This run uses the IHP SG13G2 PDK with a modified .lib file. The gates' delay, capacitance and power values were changed, so the results differ from those of the original IHP SG13G2. The other PDK files (.lef, .gds, wire RC) are unchanged.

File: src/rtl/cpu_types_pkg.sv
// Shared CPU types: machine word, instruction-cache frame and fetch-address layout.
package cpu_types_pkg;

  typedef logic [31:0] word_t;

  // Default icache geometry; the address struct below describes this geometry.
  localparam int unsigned ICACHE_INDEX_W   = 4;
  localparam int unsigned ICACHE_TAG_W     = 32 - ICACHE_INDEX_W - 2;
  // Frame tag field is sized for the smallest possible index so any INDEX_W fits;
  // bits above the live tag width are always written as zero.
  localparam int unsigned ICACHE_TAG_MAX_W = 30;

  typedef struct packed {
    logic                        valid;
    logic [ICACHE_TAG_MAX_W-1:0] tag;
    word_t                       data;
  } icache_frame_t;

  typedef struct packed {
    logic [ICACHE_TAG_W-1:0]   tag;
    logic [ICACHE_INDEX_W-1:0] idx;
    logic [1:0]                bytoff;
  } icachef_t;

endpackage

File: src/rtl/icache.sv
// Direct-mapped, one-word-per-frame instruction cache with a blocking miss FSM.
// Optional feature macro: ICACHE_STATS_EN adds hit_count / miss_count outputs.
module icache
  import cpu_types_pkg::*;
#(
  parameter int unsigned INDEX_W = ICACHE_INDEX_W
) (
  input  logic        CLK,
  input  logic        nRST,
  input  logic        imemREN,
  input  logic [31:0] imemaddr,
  output logic        ihit,
  output logic [31:0] imemload,
  output logic        iREN,
  output logic [31:0] iaddr,
  input  logic        iwait,
  input  logic [31:0] iload
`ifdef ICACHE_STATS_EN
  ,
  output logic [31:0] hit_count,
  output logic [31:0] miss_count
`endif
);

  localparam int unsigned Frames = 2 ** INDEX_W;
  localparam int unsigned TagW   = 32 - INDEX_W - 2;

  typedef enum logic {StIdle, StFetch} state_e;

  state_e        state_q, state_d;
  word_t         miss_addr_q, miss_addr_d;
  icache_frame_t frames_q [Frames];

  logic [INDEX_W-1:0]          req_idx, fill_idx;
  logic [ICACHE_TAG_MAX_W-1:0] req_tag, fill_tag;
  logic                        lookup_hit;
  logic                        fill_en;

  // Lookup, miss detection, memory-side request and next-state selection.
  always_comb begin
    req_idx              = imemaddr[INDEX_W+1:2];
    fill_idx             = miss_addr_q[INDEX_W+1:2];
    req_tag              = '0;
    req_tag[TagW-1:0]    = imemaddr[31:INDEX_W+2];
    fill_tag             = '0;
    fill_tag[TagW-1:0]   = miss_addr_q[31:INDEX_W+2];
    lookup_hit           = frames_q[req_idx].valid && (frames_q[req_idx].tag == req_tag);

    state_d     = state_q;
    miss_addr_d = miss_addr_q;
    ihit        = 1'b0;
    imemload    = '0;
    iREN        = 1'b0;
    iaddr       = imemaddr;
    fill_en     = 1'b0;

    unique case (state_q)
      StIdle: begin
        if (imemREN) begin
          if (lookup_hit) begin
            ihit     = 1'b1;
            imemload = frames_q[req_idx].data;
          end else begin
            miss_addr_d = imemaddr;
            state_d     = StFetch;
          end
        end
      end
      StFetch: begin
        // Fill is not bypassed to the datapath; the hit shows up next cycle.
        iREN  = 1'b1;
        iaddr = miss_addr_q;
        if (!iwait) begin
          fill_en = 1'b1;
          state_d = StIdle;
        end
      end
    endcase
  end

  // State, miss address, frame array and optional statistics counters.
  always_ff @(posedge CLK or negedge nRST) begin
    if (!nRST) begin
      state_q     <= StIdle;
      miss_addr_q <= '0;
      frames_q    <= '{default: '0};
`ifdef ICACHE_STATS_EN
      hit_count   <= '0;
      miss_count  <= '0;
`endif
    end else begin
      state_q     <= state_d;
      miss_addr_q <= miss_addr_d;
      if (fill_en) begin
        frames_q[fill_idx] <= '{valid: 1'b1, tag: fill_tag, data: iload};
      end
`ifdef ICACHE_STATS_EN
      if (ihit) hit_count <= hit_count + 32'd1;
      if ((state_q == StIdle) && (state_d == StFetch)) miss_count <= miss_count + 32'd1;
`endif
    end
  end

endmodule
File: config.mk
export PLATFORM = ihp-sg13g2
export DESIGN_NAME = icache
export DESIGN_NICKNAME = d
export VERILOG_FILES = /design/src/rtl/cpu_types_pkg.sv /design/src/rtl/icache.sv
export SDC_FILE = /design/constraint.sdc
export NUM_CORES = 1
export LEC_CHECK = 0
export ABC_AREA = 1
export BUFFER_PORTS_ARGS = -buffer_cell sg13g2_buf_2
export CELL_PAD_IN_SITES_DETAIL_PLACEMENT = 0
export CELL_PAD_IN_SITES_GLOBAL_PLACEMENT = 1
export CORE_UTILIZATION = 50
export CTS_CLUSTER_DIAMETER = 40
export CTS_CLUSTER_SIZE = 4
export DETAILED_ROUTE_END_ITERATION = 10
export LIB_FILES = /design/modified/sg13g2_stdcell_typ_1p20V_25C.lib
export PLACE_DENSITY = 0.78
export SETUP_SLACK_MARGIN = 0.1
export SLEW_MARGIN = 20
export SYNTH_ARGS = -nofsm -noshare
export SYNTH_HDL_FRONTEND = slang
export SYNTH_SLANG_ARGS = --single-unit
File: constraint.sdc
create_clock -name CLK -period 2.59 [get_ports CLK]
set_clock_uncertainty 0.1 [all_clocks]
set_input_delay 0.518 -clock CLK [delete_from_list [all_inputs] [get_ports CLK]]
set_output_delay 0.518 -clock CLK [all_outputs]
set_load 0.02 [all_outputs]
File: ihp-sg13g2_excerpts/config.mk
# Some lines of ihp-sg13g2/config.mk
# A value set with ?= is a default, which the design's own settings replace.
export DONT_USE_CELLS += \
sg13g2_lgcp_1 \
sg13g2_sighold \
sg13g2_slgcp_1 \
sg13g2_dfrbp_2
export CORE_MARGIN ?= 17.5
export PLACE_DENSITY ?= 0.65
export MIN_ROUTING_LAYER    ?= Metal2
export MAX_ROUTING_LAYER    ?= Metal5
File: ihp-sg13g2_excerpts/tech.lef
# Some lines of ihp-sg13g2/lef/sg13g2_tech.lef
LAYER Metal2
  TYPE ROUTING ;
  DIRECTION VERTICAL ;
  PITCH 0.48 ;
  WIDTH 0.20 ;
END Metal2
LAYER Metal3
  TYPE ROUTING ;
  DIRECTION HORIZONTAL ;
  PITCH 0.42 ;
  WIDTH 0.20 ;
END Metal3
LAYER Metal4
  TYPE ROUTING ;
  DIRECTION VERTICAL ;
  PITCH 0.48 ;
  WIDTH 0.20 ;
END Metal4
LAYER Metal5
  TYPE ROUTING ;
  DIRECTION HORIZONTAL ;
  PITCH 0.42 ;
  WIDTH 0.20 ;
END Metal5
# Some lines of ihp-sg13g2/lef/sg13g2_stdcell.lef
SITE CoreSite
  CLASS CORE ;
  SIZE 0.48 BY 3.78 ;
END CoreSite
File: ihp-sg13g2_excerpts/setRC.tcl
# Some lines of ihp-sg13g2/setRC.tcl
# Resistance in kohm and capacitance in pF, per um of wire. Final timing uses extracted values instead.
set_layer_rc -layer Metal2 -resistance 2.53519E-03 -capacitance 1.69121E-04
set_layer_rc -layer Metal3 -resistance 1.54329E-03 -capacitance 1.82832E-04
set_layer_rc -layer Metal4 -resistance 6.31424E-04 -capacitance 1.66454E-04
set_layer_rc -layer Metal5 -resistance 6.84051E-04 -capacitance 8.57431E-05
set_wire_rc -signal -resistance 2.07259E-03 -capacitance 1.73072E-04
set_wire_rc -clock -resistance 2.48603E-03 -capacitance 1.44812E-04
File: ihp-sg13g2_excerpts/modified/cells.lib
/* modified .lib (not the original values) */
/* An excerpt, not the whole library; the values are the modified ones that the flow read. Cells:
   for some kinds of gate, the type with the most total area after synthesis of the first run. It
   also covers part of the worst setup path after layout of the first run. Delay tables are given
   for some arcs of that path, cut to the rows and columns near its slews and loads. Further tables
   are examples, with their first few index points only. Everything else is left out. */
/* /design/modified/sg13g2_stdcell_typ_1p20V_25C.lib (modified) */
library (sg13g2_stdcell_typ_1p20V_25C) {
  delay_model : table_lookup;
  capacitive_load_unit (1,pf);
  leakage_power_unit : "1pW";
  time_unit : "1ns";
  voltage_unit : "1V";
  input_threshold_pct_fall : 50;
  input_threshold_pct_rise : 50;
  nom_voltage : 1.2;
  output_threshold_pct_fall : 50;
  output_threshold_pct_rise : 50;
  slew_lower_threshold_pct_fall : 20;
  slew_lower_threshold_pct_rise : 20;
  slew_upper_threshold_pct_fall : 80;
  slew_upper_threshold_pct_rise : 80;
  power_lut_template (POWER_7x7ds1) {
    variable_1 : input_transition_time;
    variable_2 : total_output_net_capacitance;
  }
  lu_table_template (TIMING_DELAY_7x7ds1) {
    variable_1 : input_net_transition;
    variable_2 : total_output_net_capacitance;
  }
  power_lut_template (passive_POWER_7x1ds1) {
    variable_1 : input_transition_time;
  }
  cell (sg13g2_a21oi_1) {
    area : 9.072;
    cell_leakage_power : 112.187;
    pin (Y) {
      direction : "output";
      function : "!((A1*A2)+B1)";
      timing () {
        related_pin : "A1";
        timing_sense : negative_unate;
        timing_type : combinational;
        cell_rise (TIMING_DELAY_7x7ds1) {
          index_1 ("0.0186, 0.0966, 0.174");
          index_2 ("0.001, 0.0234");
          values ( \
            "0.0361209, 0.137601", \
            "0.0559388, 0.162595", \
            "0.0667872, 0.183608" \
          );
        }
      }
    }
    pin (A1) {
      direction : "input";
      capacitance : 0.0037674;
    }
    pin (A2) {
      direction : "input";
      capacitance : 0.00381186;
    }
    pin (B1) {
      direction : "input";
      capacitance : 0.00359786;
    }
  }
  cell (sg13g2_and2_1) {
    area : 9.072;
    cell_leakage_power : 144.491;
    pin (X) {
      direction : "output";
      function : "(A*B)";
      timing () {
        related_pin : "A";
        timing_sense : positive_unate;
        timing_type : combinational;
        cell_rise (TIMING_DELAY_7x7ds1) {
          index_1 ("0.0186, 0.0966, 0.174");
          index_2 ("0.001, 0.0234");
          values ( \
            "0.0424304, 0.0864525", \
            "0.0630318, 0.107677", \
            "0.076551, 0.121725" \
          );
        }
      }
    }
    pin (A) {
      direction : "input";
      capacitance : 0.00305107;
    }
    pin (B) {
      direction : "input";
      capacitance : 0.00304334;
    }
  }
  cell (sg13g2_buf_16) {
    area : 45.36;
    cell_leakage_power : 2272.04;
    pin (X) {
      direction : "output";
      function : "A";
    }
    pin (A) {
      direction : "input";
      capacitance : 0.0213124;
    }
  }
  cell (sg13g2_buf_2) {
    area : 9.072;
    pin (X) {
      direction : "output";
      function : "A";
      timing () {
        related_pin : "A";
        timing_sense : positive_unate;
        timing_type : combinational;
        cell_rise (TIMING_DELAY_7x7ds1) {
          index_1 ("0.0186, 0.0966, 0.174");
          index_2 ("0.001, 0.0468");
          values ( \
            "0.067282, 0.151442", \
            "0.11221, 0.197668", \
            "0.14128, 0.228515" \
          );
        }
      }
    }
    pin (A) {
      direction : "input";
      capacitance : 0.00327407;
    }
  }
  cell (sg13g2_buf_8) {
    area : 23.5872;
    pin (X) {
      direction : "output";
      function : "A";
      timing () {
        related_pin : "A";
        timing_sense : positive_unate;
        timing_type : combinational;
        cell_rise (TIMING_DELAY_7x7ds1) {
          index_1 ("0.0186, 0.0966");
          index_2 ("0.001, 0.1872, 0.312");
          values ( \
            "0.0670445, 0.154453, 0.207094", \
            "0.112414, 0.201234, 0.253696" \
          );
        }
        cell_fall (TIMING_DELAY_7x7ds1) {
          index_1 ("0.0966, 0.174");
          index_2 ("0.001, 0.1872");
          values ( \
            "0.120238, 0.200341", \
            "0.149924, 0.232625" \
          );
        }
      }
    }
    pin (A) {
      direction : "input";
      capacitance : 0.0107072;
    }
  }
  cell (sg13g2_dfrbpq_1) {
    area : 48.9888;
    cell_leakage_power : 474.78;
    pin (Q) {
      direction : "output";
      function : "IQ";
      timing () {
        related_pin : "CLK";
        timing_sense : non_unate;
        timing_type : rising_edge;
        cell_rise (TIMING_DELAY_7x7ds1) {
          index_1 ("0.0186, 0.0966");
          index_2 ("0.001, 0.0234");
          values ( \
            "0.135991, 0.192754", \
            "0.168678, 0.225941" \
          );
        }
      }
    }
    pin (CLK) {
      direction : "input";
      capacitance : 0.00274198;
      internal_power () {
        rise_power (passive_POWER_7x1ds1) {
          index_1 ("0.0186, 0.0966");
          values ( \
            "0.0123724, 0.0119398" \
          );
        }
      }
    }
    pin (D) {
      direction : "input";
      capacitance : 0.00140542;
    }
    pin (RESET_B) {
      direction : "input";
      capacitance : 0.00503579;
    }
    ff (IQ,IQN) {
      clear : "RESET_B'";
      clocked_on : "CLK";
      next_state : "D";
    }
  }
  cell (sg13g2_inv_1) {
    area : 5.4432;
    cell_leakage_power : 98.915;
    pin (Y) {
      direction : "output";
      function : "!(A)";
      timing () {
        related_pin : "A";
        timing_sense : negative_unate;
        timing_type : combinational;
        cell_rise (TIMING_DELAY_7x7ds1) {
          index_1 ("0.0186, 0.0966, 0.174");
          index_2 ("0.001, 0.0234, 0.039");
          values ( \
            "0.0205647, 0.0848969, 0.128137", \
            "0.0398334, 0.127379, 0.172342", \
            "0.0494593, 0.16103, 0.211237" \
          );
        }
      }
    }
    pin (A) {
      direction : "input";
      capacitance : 0.00346961;
    }
  }
  cell (sg13g2_mux2_1) {
    area : 18.144;
    cell_leakage_power : 211.852;
    pin (X) {
      direction : "output";
      function : "(!S*A0)+(S*A1)";
      timing () {
        related_pin : "A0";
        timing_sense : positive_unate;
        timing_type : combinational;
        cell_rise (TIMING_DELAY_7x7ds1) {
          index_1 ("0.0186, 0.0966");
          index_2 ("0.001, 0.0234, 0.039");
          values ( \
            "0.0660981, 0.125182, 0.16232", \
            "0.0958103, 0.155173, 0.192392" \
          );
        }
      }
    }
    pin (A0) {
      direction : "input";
      capacitance : 0.00392058;
    }
    pin (A1) {
      direction : "input";
      capacitance : 0.0040673;
    }
    pin (S) {
      direction : "input";
      capacitance : 0.00712094;
    }
  }
  cell (sg13g2_nand2_1) {
    area : 7.2576;
    cell_leakage_power : 139.742;
    pin (Y) {
      direction : "output";
      function : "!(A*B)";
      timing () {
        related_pin : "B";
        timing_sense : negative_unate;
        timing_type : combinational;
        cell_fall (TIMING_DELAY_7x7ds1) {
          index_1 ("0.0186, 0.0966");
          index_2 ("0.001, 0.0234, 0.039");
          values ( \
            "0.0220884, 0.0807503, 0.120871", \
            "0.0376075, 0.103988, 0.144603" \
          );
        }
      }
      internal_power () {
        related_pin : "B";
        rise_power (POWER_7x7ds1) {
          index_1 ("0.0186, 0.0966, 0.174");
          index_2 ("0.001, 0.0234");
          values ( \
            "0.00187979, 0.00202197", \
            "0.00173278, 0.00189078", \
            "0.00184489, 0.00183136" \
          );
        }
      }
    }
    pin (A) {
      direction : "input";
      capacitance : 0.00349198;
    }
    pin (B) {
      direction : "input";
      capacitance : 0.00360353;
    }
  }
  cell (sg13g2_nand3_1) {
    area : 9.072;
    pin (Y) {
      direction : "output";
      function : "!(A*B*C)";
      timing () {
        related_pin : "A";
        timing_sense : negative_unate;
        timing_type : combinational;
        cell_fall (TIMING_DELAY_7x7ds1) {
          index_1 ("0.0186, 0.0966");
          index_2 ("0.001, 0.0234, 0.039");
          values ( \
            "0.0276756, 0.113553, 0.172183", \
            "0.043735, 0.136761, 0.195725" \
          );
        }
      }
    }
    pin (A) {
      direction : "input";
      capacitance : 0.00348452;
    }
    pin (B) {
      direction : "input";
      capacitance : 0.00364148;
    }
    pin (C) {
      direction : "input";
      capacitance : 0.0036048;
    }
  }
  cell (sg13g2_nor2_1) {
    area : 7.2576;
    cell_leakage_power : 121.898;
    pin (Y) {
      direction : "output";
      function : "!(A+B)";
      timing () {
        related_pin : "B";
        timing_sense : negative_unate;
        timing_type : combinational;
        cell_rise (TIMING_DELAY_7x7ds1) {
          index_1 ("0.0966, 0.174");
          index_2 ("0.001, 0.0234");
          values ( \
            "0.0507369, 0.176774", \
            "0.0614866, 0.205711" \
          );
        }
      }
    }
    pin (A) {
      direction : "input";
      capacitance : 0.0040137;
    }
    pin (B) {
      direction : "input";
      capacitance : 0.00385316;
    }
  }
  cell (sg13g2_o21ai_1) {
    area : 9.072;
    cell_leakage_power : 172.23;
    pin (Y) {
      direction : "output";
      function : "!((A1+A2)*B1)";
      timing () {
        related_pin : "A1";
        timing_sense : negative_unate;
        timing_type : combinational;
        cell_rise (TIMING_DELAY_7x7ds1) {
          index_1 ("0.0186, 0.0966");
          index_2 ("0.001, 0.0234, 0.039");
          values ( \
            "0.0681783, 0.2281, 0.337604", \
            "0.0972553, 0.261153, 0.370945" \
          );
        }
      }
      internal_power () {
        related_pin : "B1";
        rise_power (POWER_7x7ds1) {
          index_1 ("0.0186, 0.0966, 0.174");
          index_2 ("0.001, 0.0234");
          values ( \
            "0.00157079, 0.00204713", \
            "0.00142854, 0.00182821", \
            "0.00156606, 0.00169404" \
          );
        }
      }
    }
    pin (A1) {
      direction : "input";
      capacitance : 0.00394471;
    }
    pin (A2) {
      direction : "input";
      capacitance : 0.0039085;
    }
    pin (B1) {
      direction : "input";
      capacitance : 0.00375527;
    }
  }
  cell (sg13g2_xnor2_1) {
    area : 14.5152;
    cell_leakage_power : 299.941;
    pin (Y) {
      direction : "output";
      function : "!(A^B)";
      timing () {
        related_pin : "A";
        timing_sense : non_unate;
        timing_type : combinational;
        cell_rise (TIMING_DELAY_7x7ds1) {
          index_1 ("0.0186, 0.0966, 0.174");
          index_2 ("0.001, 0.0234");
          values ( \
            "0.0516763, 0.177094", \
            "0.0778409, 0.207654", \
            "0.0940948, 0.234049" \
          );
        }
      }
    }
    pin (A) {
      direction : "input";
      capacitance : 0.00584666;
    }
    pin (B) {
      direction : "input";
      capacitance : 0.00529184;
    }
  }
}
Results with the modified .lib:
---- Word level (Yosys, flattened, before mapping) ----
Index checks and enable logic that the tools add are counted.
operators by class
  add/subtract/negate cells ............... 0
  multipliers ............................. 0
  divide/modulo/power cells ............... 0
  order comparisons ....................... 3
  eq/ne operators ......................... 1
  shift-type cells ........................ 0
  muxes and demuxes ....................... 20
  bitwise operators ....................... 4
  reductions and logical operators ........ 3
operator list
  operator                                                                      count
  1008-bit bitwise mux                                                          1
  63-bit binary-select mux with 4-bit select                                    1
  63-bit demux with 4-bit select                                                1
  63-bit two-way mux                                                            3
  32-bit two-way mux                                                            4
  30-bit by 26-bit equality test with 1-bit output                              1
  5-bit >= comparator, second input constant                                    2
  4-bit NOT with 5-bit output                                                   2
  1-bit two-way mux                                                             9
  5-bit by 1-bit less-than comparator with 1-bit output, second input constant  1
  3-bit AND reduction                                                           1
  1-bit logical AND                                                             2
  1-bit NOT                                                                     2
  1-bit one-hot mux with 2 select lines                                         1
storage, ports and cells
  bits in registers ....................... 1041
  bits in latches ......................... 0
  bits in writable memories ............... 0
  bits in read-only memories .............. 0
  input bits .............................. 68
  output and inout port bits .............. 66
  word-level logic and storage cells ...... 81
  memories kept ........................... 0

---- Depth between registers and ports, before layout ----
Gate-level depths: netlist of the first run.
  depth after elaboration ................. 9
  mapped depth ............................ 23
  depth with buffers taken out ............ 17

---- Worst setup path after synthesis of the first run ----
No wires, ideal clock.
  kind .................................... input-to-output
  start point ............................. in imemaddr[2]
  end point ............................... out imemload[16]
  data arrival time ....................... 1.713 ns
  data required time ...................... 1.972 ns
  setup slack ............................. 0.259 ns
  stages .................................. 19
  buffers on the path ..................... 6
  cell sequence ........................... buf_16 -> inv_8 -> buf_16 -> buf_16 -> buf_16 -> nand3_1 -> nand3_1 -> nand3_1 -> nand2_1 -> nand2_2 -> nand2_2 -> nand3_1 -> nor2_2 -> nand2_1 -> nor2_1 -> nand3_1 -> buf_8 -> buf_16 -> nor2_2
on the way
  longest elaborated chain between the ends .. 9
RTL lines
  item                                                      RTL line                    RTL
  start, declared                                           icache.sv:11                input logic [31:0] imemaddr,
  4-bit NOT with 5-bit output (not written as such) *       icache.sv:47, icache.sv:62
  63-bit binary-select mux with 4-bit select *              icache.sv:47, icache.sv:62
  63-bit two-way mux (not written as such) * (2 in series)  icache.sv:62                imemload = frames_q[req_idx].data;
  30-bit by 26-bit equality test with 1-bit output          icache.sv:47                lookup_hit = frames_q[req_idx].valid && (frames_q[req_idx].tag == req_tag);
  1-bit logical AND                                         icache.sv:47
  32-bit two-way mux *                                      icache.sv:60                if (lookup_hit) begin
  32-bit two-way mux *                                      icache.sv:59                if (imemREN) begin
  32-bit two-way mux *                                      icache.sv:57                unique case (state_q)
  end, declared                                             icache.sv:13                output logic [31:0] imemload,
Mark *: on every way between the ends. The rest lies on a longest branch, timed or not. The select of a mux whose other input is x is not followed.

---- Worst setup path in the final report of the first run ----
  start point ............................. in imemaddr[4]
  end point ............................... out imemload[28]
Same word-level chain as after synthesis.

---- Use of the excerpt's cells after synthesis of the first run ----
instances and area
  library cell      count  area (µm²)
  dfrbpq_1          977    47862.1
  o21ai_1           1022   9271.6
  nand2_1           1079   7831.0
  nand3_1           571    5180.1
  a21oi_1           462    4191.3
  nor2_1            295    2141.0
  inv_1             303    1649.3
  buf_16            36     1633.0
  buf_2             157    1424.3
  buf_8             47     1108.6
  mux2_1            16     290.3
  and2_1            8      72.6
  xnor2_1           2      29.0
  other types (17)  646    6286.7
  all cells         5621   88970.8

---- Slew, load and delay along the final worst setup path of the first run ----
With extracted wires. A load is pins plus wire; the timer also models wire resistance, so a delay can differ from the table's value at that load.
launch
  kind .................................... input-to-output
  arrival at the input port ............... 0.5180 ns
arc by arc
  library cell  arc     transitions   wire delay to the input (ns)  slew at the input (ns)  fanout  load capacitance (pF)  cell delay (ns)
  buf_16        A -> X  rise -> rise  0.0002                        0.0004                  6       0.1288                 0.0829
  buf_8         A -> X  rise -> rise  0.0040                        0.0534                  8       0.0816                 0.1230
  buf_8         A -> X  rise -> rise  0.0019                        0.0640                  6       0.0565                 0.1189
  buf_4         A -> X  rise -> rise  0.0022                        0.0500                  7       0.0409                 0.1441
  nand2b_1      B -> Y  rise -> fall  0.0004                        0.0675                  1       0.0046                 0.0433
  nand3_1       B -> Y  fall -> rise  0.0000                        0.0278                  1       0.0048                 0.0276
  nand3_1       B -> Y  rise -> fall  0.0000                        0.0270                  1       0.0066                 0.0570
  nand3_1       B -> Y  fall -> rise  0.0001                        0.0484                  2       0.0100                 0.0428
  nand2_1       A -> Y  rise -> fall  0.0001                        0.0392                  1       0.0049                 0.0337
  nand2b_1      B -> Y  fall -> rise  0.0000                        0.0266                  2       0.0230                 0.0588
  nand4_1       B -> Y  rise -> fall  0.0006                        0.0659                  1       0.0121                 0.1115
  nor2_1        B -> Y  fall -> rise  0.0002                        0.1052                  1       0.0093                 0.0992
  nand2_1       B -> Y  rise -> fall  0.0001                        0.0898                  1       0.0120                 0.0685
  nor2_2        B -> Y  fall -> rise  0.0002                        0.0526                  1       0.0164                 0.0790
  nand3_1       A -> Y  rise -> fall  0.0004                        0.0756                  1       0.0269                 0.1433
  buf_8         A -> X  fall -> fall  0.0010                        0.1500                  6       0.1022                 0.1835
  buf_16        A -> X  fall -> fall  0.0029                        0.0682                  4       0.0763                 0.1185
  buf_16        A -> X  fall -> fall  0.0062                        0.0382                  3       0.0234                 0.0917
  nor2b_1       A -> Y  fall -> rise  0.0002                        0.0252                  1       0.0051                 0.0538
  buf_2         A -> X  rise -> rise  0.0000                        0.0520                  1       0.0237                 0.1284
at the end point
  data arrival time ....................... 2.3487 ns
  data required time ...................... 1.9720 ns
  setup slack ............................. -0.3767 ns

Results with the modified .lib:
==> flow_metrics.env, run 1 <==
export IMPL_outcome="finished, violations left"
export IMPL_failed_checks="fanout limit, setup timing"
export IMPL_p_sw_mw=14.67
export IMPL_dp_cells=6349
export IMPL_grt_overflow_total=0
export IMPL_dp_hpwl_um=154500
export IMPL_port_buffer_count=133
export IMPL_holdPathStages=3
export IMPL_tap_cell_count=0
export IMPL_ff2ff_path_depth=6
export IMPL_vdd_drop_max_v=0.03307
export IMPL_drive_above_1_share_pct=14.07
export IMPL_grt_usage_pct=12.85
export IMPL_num_vias=43600
export IMPL_synth_nets=5689
export IMPL_synth_seq_area_share_pct=53.80
export IMPL_fp_row_count=111
export IMPL_rsz0062_at_grt="yes"
export IMPL_switching_share_pct=21.73
export IMPL_synth_top_area_cell="dfrbpq_1"
export IMPL_layout_nets=6807
export IMPL_vias_per_cell=6.397
export IMPL_synth_area_um2=88970
export IMPL_yosys_area_top_type_share_pct=53.80
export IMPL_worst_slack_ns=-0.3767
export IMPL_start_kind="primary input"
export IMPL_fin_crit_sh_pct=114.5
export IMPL_timing_fmax_mhz=337.1
export IMPL_cp_max_fo=8
export IMPL_power_internal_mw=52.84
export IMPL_routed_wl_um=211800
export IMPL_tritoncts="built"
export IMPL_holdCritPathClass="primary input to register"
export IMPL_cts_buffers=345
export IMPL_fanout_violations=1
export IMPL_drt_iter0_drc=2355
export IMPL_syn_avg_cell_area_um2=15.83
export IMPL_synth_cell_type_count=30
export IMPL_antenna_cells=0
export IMPL_synth_warnings=1
export IMPL_die_width_um=456.8
export IMPL_h_tree_depth=6
export IMPL_grt_pass1_vias=43430
export IMPL_grt_max_degree=17
export IMPL_max_cap_violations=0
export IMPL_tightest_slew_ns=0.6635
export IMPL_crit_arrival_ns=2.35
export IMPL_worst_setup_path_type="primary input to output port"
export IMPL_dieArea_um2=208700
export IMPL_grt_pass1_wl_um=318700
export IMPL_first_pass_iters=5
export IMPL_synthToLayoutAreaGrowth_pct=26.80
export IMPL_path_clk_slew_ns=0.02
export IMPL_power_frac_comb_pct=11.9
export IMPL_ys_flop_type="dfrbpq_1"
export IMPL_finalMaxSlewViolations=0
export IMPL_clock_sinks=977
export IMPL_io_pins=134
export IMPL_syn_inst=5621
export IMPL_fill_cells=8494
export IMPL_wl_per_cell_um=31.07
export IMPL_dp_slack_ns=-0.8761
export IMPL_ant_nets=0
export IMPL_slew_headroom_pct=73.54
export IMPL_setup_viol=33
export IMPL_endpoint_kind="output port"
export IMPL_layout_min_cycle_time_ns=2.967
export IMPL_synth_seq_cells=977
export IMPL_hold_viol_final=0
export IMPL_drc=0
export IMPL_start_util_pct=50.32
export IMPL_required_ns=1.97
export IMPL_antenna_found_initial=1
export IMPL_globalplace_congestion=0.4733
export IMPL_power_leakage_nw=6107
export IMPL_synthTopCellsByCount="nand2_1, o21ai_1, dfrbpq_1"
export IMPL_p_clk_share_pct=38.3
export IMPL_clk_latency_ns=0.57
export IMPL_whs_ns=0.1097
export IMPL_yosysMostFrequentCell="nand2_1"
export IMPL_die_h_um=456.8
export IMPL_ys_top_cells_by_area="dfrbpq_1, o21ai_1, nand2_1"
export IMPL_stdcell_count=6816
export IMPL_clk_path_buf_depth=4
export IMPL_seqPwrFrac_pct=49.9
export IMPL_power_density_nw_per_um2=598.5
export IMPL_root_buffer="buf_16"
export IMPL_fp_coreArea_um2=176800
## path summary, 6_finish.rpt
kind | from | endpoint | slack (ns)
hold reg to reg | miss_addr_q[31] | miss_addr_q[31] | 0.13
setup / recovery | imemaddr[4] | imemload[28] | -0.38
hold / removal | imemaddr[19] | miss_addr_q[19] | 0.11
setup reg to reg | state_q | frames_q[977] | 0.50
max in group asynchronous | nRST | frames_q[556] | 1.26
min in group asynchronous | nRST | frames_q[801] | 0.40
## worst max-delay path, stage by stage
cell and delay, ns:
buf_16 0.08, buf_8 0.12, buf_8 0.12, buf_4 0.14, nand2b_1 0.04, nand3_1 0.03
nand3_1 0.06, nand3_1 0.04, nand2_1 0.03, nand2b_1 0.06, nand4_1 0.11, nor2_1 0.10
nand2_1 0.07, nor2_2 0.08, nand3_1 0.14, buf_8 0.18, buf_16 0.12, buf_16 0.09
nor2b_1 0.05, buf_2 0.13
## power by group through the flow
| stage | clock network [mW] | registers (mW) | logic (mW) |
|---|---|---|---|
| 2_1_floorplan | 0 | 33.2 | 5.83 |
| 3_3_place_gp | 0 | 33.7 | 7.51 |
| 3_5_place_dp | 0 | 33.8 | 7.78 |
| 4_1_cts | 25.8 | 33.7 | 7.96 |
| 5_1_grt | 26.6 | 34.0 | 8.98 |
| 6_report | 25.8 | 33.7 | 8.03 |
## stage by stage
stage | utilization (%) | instance area, um2 | power, mW | TNS (ns)
floorplan | - | 88970 | 39.02 | 0
finish | 63.80 | 112800 | 67.52 | -11.38
detailed placement | 53.30 | 94250 | 41.56 | -31.44
global placement | 53.30 | 94250 | 41.23 | -17.36
CTS | 63.71 | 112700 | 67.42 | -11.83
global route | 63.80 | 112800 | 69.56 | -15.65
## flip-flops by register name, summed over array words and instances, names as in the netlist
signal       flops
miss_addr_q     32
state_q          1
frames_q       944
## cells in the final DEF, fill, tap and decap left out
master and n:
mux2_1 16, nand4_1 6, xnor2_1 2, inv_8 1, nand2_2 48, buf_16 390
buf_2 266, nor2_1 292, nor2_2 17, buf_8 112, nand3b_1 9, buf_4 90
inv_16 2, inv_2 2, o21ai_1 1022, a22oi_1 4, nand3_1 571, a21oi_1 462
dfrbpq_1 977, nor3_1 3, dlygate4sd3_1 36, inv_4 1, inv_1 303, nor2b_1 1
and3_2 1, nor2b_2 25, nand2_1 1079, nand2b_2 4, nand2b_1 262, buf_1 804
and2_1 8
## kinds of logic after synthesis
family	synth area share, %
buf+inv	9.458
simple gates	21.21
mux	0.3263
xor+xnor	0.03263
compound gates	15.18
flops	53.80
## cell type report
type                            count  area [um2]  share of cell area, %
Timing Repair Buffer             1274       13160                  11.67
Clock buffer                      424       17310                  15.34
Inverter                          309        1762                  1.562
Sequential cell                   977       47860                  42.42
Multi-Input combinational cell   3832       32720                  29.00
## repair_timing
action	in CTS	in global routing
pin swaps	10	9
setup buffers	8	1
hold endpoints to repair	46	10
hold buffers	30	6
resized for setup	57	11
endpoints found under the setup margin	44	40
## layer usage
layer	GRT usage, %	wire length, um
Metal3	20.58	93160
Metal2	31.33	109300
Metal4	0.4623	9136
Metal5	0	120
Note: power is estimated with default switching activity, not from simulation.
==> inputs of run 2 (changes only) <==
CORE_UTILIZATION = 45   (was 50)
HOLD_SLACK_MARGIN = 0.1   (was not set)
PLACE_DENSITY = 0.71   (was 0.78)
Results with the modified .lib:
==> flow_metrics.env, run 2 (synthesized netlist as in run 1, its figures left out) <==
export IMPL_power_leakage_nw=7362
export IMPL_io_pins=134
export IMPL_layout_commonest_cell="nand2_1"
export IMPL_drc=0
export IMPL_grt_pass1_wl_um=321700
export IMPL_crit_arrival_ns=3.46
export IMPL_worst_setup_path_type="primary input to register"
export IMPL_fin_setup_tns_ns=-26.23
export IMPL_die_h_um=479.7
export IMPL_wl_per_cell_um=31.37
export IMPL_holdCritPathClass="register to register"
export IMPL_rsz0062_at_grt="yes"
export IMPL_vdd_drop_max_v=0.01417
export IMPL_power_density_nw_per_um2=607.0
export IMPL_grt_overflow_total=0
export IMPL_slew_headroom_pct=74.69
export IMPL_critPathMaxStageDelay_ns=0.17
export IMPL_slowest_stage="buf_8"
export IMPL_holdPathStages=2
export IMPL_root_buffer="buf_16"
export IMPL_setup_viol=66
export IMPL_worst_slack_ns=-0.4981
export IMPL_layout_common_cells="nand2_1, o21ai_1, dfrbpq_1"
export IMPL_hold_viol_final=0
export IMPL_dieArea_um2=230100
export IMPL_clk_latency_ns=0.58
export IMPL_ant_nets=0
export IMPL_cp_max_fo=8
export IMPL_drt_iter0_drc=2153
export IMPL_cts_buffers=352
export IMPL_synthToLayoutAreaGrowth_pct=28.57
export IMPL_fp_row_count=117
export IMPL_clock_sinks=977
export IMPL_ff2ff_path_depth=33
export IMPL_cp_common_cell="buf_1"
export IMPL_grt_usage_pct=11.91
export IMPL_tightest_slew_ns=0.6347
export IMPL_globalplace_congestion=0.4734
export IMPL_vias_per_cell=6.265
export IMPL_die_width_um=479.7
export IMPL_endpoint_kind="register"
export IMPL_tritoncts="built"
export IMPL_grt_max_degree=17
export IMPL_layout_min_cycle_time_ns=3.088
export IMPL_fp_coreArea_um2=196400
export IMPL_start_kind="primary input"
export IMPL_num_vias=43200
export IMPL_port_buffer_count=133
export IMPL_layout_nets=6841
export IMPL_top_regs="frames_q: 944 flops, miss_addr_q: 32 flops, state_q: 1 flops"
export IMPL_fanout_violations=1
export IMPL_outcome="finished, violations left"
export IMPL_antenna_found_initial=2
export IMPL_routed_wl_um=216300
export IMPL_clk_path_buf_depth=4
export IMPL_top_register="frames_q"
export IMPL_largest_reg_flops=944
export IMPL_fill_cells=10250
export IMPL_path_clk_slew_ns=0.02
export IMPL_grt_pass1_vias=43170
export IMPL_h_tree_depth=6
export IMPL_required_ns=2.96
export IMPL_dp_hpwl_um=158900
export IMPL_first_pass_iters=5
export IMPL_fin_crit_sh_pct=119.2
export IMPL_dp_slack_ns=-0.7926
export IMPL_tap_cell_count=0
export IMPL_start_util_pct=45.31
export IMPL_drive_above_1_share_pct=14.26
export IMPL_timing_fmax_mhz=323.8
export IMPL_max_cap_violations=0
export IMPL_finalMaxSlewViolations=0
export IMPL_failed_checks="fanout limit, setup timing"
## run 2: cell count changes in the layout (fill, tap and decap cells not counted), sizes merged
cell,delta
buf,+66
dlygate4sd3,+12
antennanp,+1
## run 2: report_power, final
group	internal (mW)	total (mW)	switching (mW)
Sequential	31.7	33.7	2.01
Combinational	3.29	8.03	4.74
Clock	19.4	27.7	8.38
## run 2: final cells by class
| class | instances | area [um2] | share of cell area (%) |
|---|---|---|---|
| antenna | 1 | 5.443 | 0.004758 |
| clock buffer | 475 | 18780 | 16.42 |
| inverter | 309 | 1738 | 1.520 |
| multi-input combinational | 3832 | 32740 | 28.62 |
| sequential | 977 | 47860 | 41.84 |
| timing repair buffer | 1301 | 13260 | 11.59 |
## run 2: layer usage
layer	part of all wire, %	wire [um]	vias up	GRT usage, %
Metal1	-	-	21860	-
Metal3	46	100000	851	20.06
Metal2	51	110500	20470	28.11
Metal4	2.6	5561	16	0.09898
Metal5	0.071	153	-	0
## run 2: worst max-delay path: cells and delay by family
family,cells,cell delay [ns]
buf+inv,23,2.23
simple gates,14,0.68
## run 2: final timing paths
path                                       from              end  slack, ns
worst min register to register  miss_addr_q[12]  miss_addr_q[12]       0.13
worst min-delay path            miss_addr_q[12]  miss_addr_q[12]       0.13
max in group asynchronous                  nRST    frames_q[160]       1.19
worst max register to register    frames_q[612]  miss_addr_q[27]      -0.21
worst max-delay path                imemaddr[4]  miss_addr_q[27]      -0.50
min in group asynchronous                  nRST   miss_addr_q[3]       0.39
## run 2: stage by stage
stage | instances | power (mW) | util (%) | hold slack (ns) | area (um2)
floorplan | 5621 | 39.02 | - | 0.1136 | 88970
global placement | 6333 | 41.33 | 47.82 | 0.1213 | 93900
detailed placement | 6338 | 41.60 | 47.84 | 0.1224 | 93940
CTS | 6881 | 69.36 | 58.08 | 0.1054 | 114100
global route | 6894 | 71.58 | 58.25 | 0.1237 | 114400
finish | 6895 | 69.44 | 58.25 | 0.1302 | 114400
## run 2: repair_timing
action / CTS / global route
setup buffers: 20 / 13
cloned: 0 / 0
gates resized for setup: 43 / 27
endpoints found under the setup margin: 38 / 187
pin swaps: 6 / 9
hold buffers: 48 / 0
endpoints found under the hold margin: 157 / 0
==> inputs of run 3 (changes only) <==
SETUP_SLACK_MARGIN = 0.4   (was 0.1)
SKIP_CTS_REPAIR_TIMING = 1   (was not set)
SKIP_LAST_GASP = 1   (was not set)
Results with the modified .lib:
==> flow_metrics.env, run 3 (synthesized netlist as in run 1, its figures left out) <==
export IMPL_crit_arrival_ns=2.36
export IMPL_worst_setup_path_type="primary input to output port"
export IMPL_timing_fmax_mhz=335.6
export IMPL_worst_slack_ns=-0.3895
export IMPL_slew_headroom_pct=76.91
export IMPL_reg2reg_to="frames_q[728]"
export IMPL_p_sw_mw=15.14
export IMPL_failed_checks="fanout limit, setup timing"
export IMPL_finalPower_mw=69.50
export IMPL_wl_metal4_um=5673
export IMPL_r2r_slack_ns=0.60
export IMPL_place_area_um2=94540
export IMPL_synthToLayoutAreaGrowth_pct=29.53
export IMPL_port_buffer_count=133
export IMPL_fp_coreArea_um2=196400
export IMPL_required_ns=1.97
export IMPL_clock_sinks=977
export IMPL_die_width_um=479.7
export IMPL_root_buffer="buf_16"
export IMPL_tightest_slew_ns=0.5791
export IMPL_ff2ff_path_depth=7
export IMPL_fanout_violations=1
export IMPL_start_util_pct=45.31
export IMPL_antenna_cells=0
export IMPL_fp_row_count=117
export IMPL_cts_buffers=352
export IMPL_antenna_found_initial=2
export IMPL_seqPwrFrac_pct=48.4
export IMPL_start_kind="primary input"
export IMPL_slowest_stage="buf_2"
export IMPL_routed_wl_um=218100
export IMPL_fin_setup_tns_ns=-11.47
export IMPL_top_register="frames_q"
export IMPL_power_internal_mw=54.36
export IMPL_wl_metal2_um=112200
export IMPL_top_regs="frames_q: 944 flops, miss_addr_q: 32 flops, state_q: 1 flops"
export IMPL_holdCritPathClass="register to register"
export IMPL_setup_viol=33
export IMPL_rsz0062_at_grt="yes"
export IMPL_endpoint_kind="output port"
export IMPL_hold_end="miss_addr_q[27]"
export IMPL_grt_overflow_total=0
export IMPL_num_vias=43150
export IMPL_drc=0
export IMPL_holdPathStages=2
export IMPL_fill_cells=10090
export IMPL_clk_path_buf_depth=4
export IMPL_final_util_pct=58.69
export IMPL_layout_common_cells="nand2_1, o21ai_1, dfrbpq_1"
export IMPL_power_density_nw_per_um2=603.1
export IMPL_dieArea_um2=230100
export IMPL_layout_min_cycle_time_ns=2.979
export IMPL_worstHoldStart="miss_addr_q[27]"
export IMPL_hold_viol_final=0
export IMPL_io_pins=134
export IMPL_wl_per_cell_um=31.79
export IMPL_dp_slack_ns=-0.9809
export IMPL_grt_max_degree=17
export IMPL_finalMaxSlewViolations=0
export IMPL_switching_share_pct=21.78
export IMPL_tap_cell_count=0
export IMPL_p_clk_share_pct=39.8
export IMPL_vias_per_cell=6.292
export IMPL_h_tree_depth=6
export IMPL_tritoncts="built"
export IMPL_fin_crit_sh_pct=115.0
export IMPL_drt_iter0_drc=2343
export IMPL_layout_nets=6814
export IMPL_outcome="finished, violations left"
export IMPL_path_clk_slew_ns=0.03
export IMPL_crit_chain="buf_16 -> buf_16 -> buf_2 -> buf_8 -> buf_8 -> nand2b_1 -> nand3_1 -> nand3_1 -> nand3_1 -> nand2_1 -> nand2b_1 -> nand4_1 -> nor2_1 -> nand2_1 -> nor2_2 -> nand3_1 -> buf_8 -> buf_1 -> nor2b_2 -> buf_8"
export IMPL_wl_metal3_um=100200
export IMPL_layout_commonest_cell="nand2_1"
export IMPL_grt_pass1_vias=43440
export IMPL_die_h_um=479.7
export IMPL_power_frac_comb_pct=11.8
export IMPL_largest_reg_flops=944
export IMPL_max_cap_violations=0
export IMPL_cp_max_fo=8
export IMPL_vdd_drop_max_v=0.01701
export IMPL_top_layer="Metal4"
export IMPL_critPathMaxStageDelay_ns=0.17
export IMPL_ant_nets=0
export IMPL_path_buf_inv=8
export IMPL_grt_usage_pct=11.93
export IMPL_design_area_um2=115200
export IMPL_clk_latency_ns=0.58
export IMPL_dp_hpwl_um=158900
export IMPL_cp_top_family="buffers and inverters"
export IMPL_globalplace_congestion=0.4785
export IMPL_grt_pass1_wl_um=322700
export IMPL_drive_above_1_share_pct=15.51
export IMPL_power_leakage_nw=7373
export IMPL_first_pass_iters=5
export IMPL_regToRegStartpoint="state_q"
## run 3: cell types whose count changed in the layout (fill, tap and decap cells not counted), sizes merged
cell | before | now
antennanp | 1 | 0
buf | 1728 | 1698
dlygate4sd3 | 48 | 43
## run 3: power by group through the flow
stage               clock network [mW]  logic, mW  registers [mW]
floorplan                            0       5.83            33.2
global route                      28.4       9.13            34.0
detailed placement                   0       7.84            33.8
CTS                               27.7       7.93            33.6
global placement                     0       7.62            33.7
finish                            27.7       8.18            33.7
## run 3: how the worst max path moves through the flow
stage	start	end	slack (ns)	depth (start not counted)
after floorplan	imemaddr[2]	imemload[16]	0.28	19
final	imemaddr[4]	imemload[24]	-0.39	20
after detailed placement	imemaddr[2]	imemload[18]	-0.98	19
after global routing	imemaddr[4]	imemload[24]	-0.58	21
after global placement	imemaddr[4]	imemload[13]	-0.65	20
after CTS	imemaddr[2]	imemload[18]	-0.99	19
## run 3: area by class of cell
type	count	area (um2)	share of cell area, %
multi-input cells	3832	32790	28.45
flip-flops and latches	977	47860	41.53
inverters	309	1756	1.524
clock buffers	467	18720	16.24
repair buffers	1274	14120	12.25
## run 3: metrics by stage
stage,hold slack [ns],std cells
floorplan,0.1136,5621
global placement,0.1205,6335
detailed placement,0.1222,6338
CTS,-0.1103,6805
global route,0.06918,6859
finish,0.1296,6859
## run 3: worst register-to-register path, stage delays in order (launching register included)
cell and delay [ns]:
dfrbpq_2 0.19, inv_1 0.08, nor3_1 0.10, buf_1 0.28, nand3_1 0.52, buf_8 0.29
buf_1 0.21, o21ai_1 0.11
## run 3: per-layer routing
layer | vias up | GRT usage (%)
Metal3 | 806 | 20.09
Metal5 | - | 0
Metal1 | 21780 | -
Metal4 | 0 | 0.2304
Metal2 | 20570 | 28.04
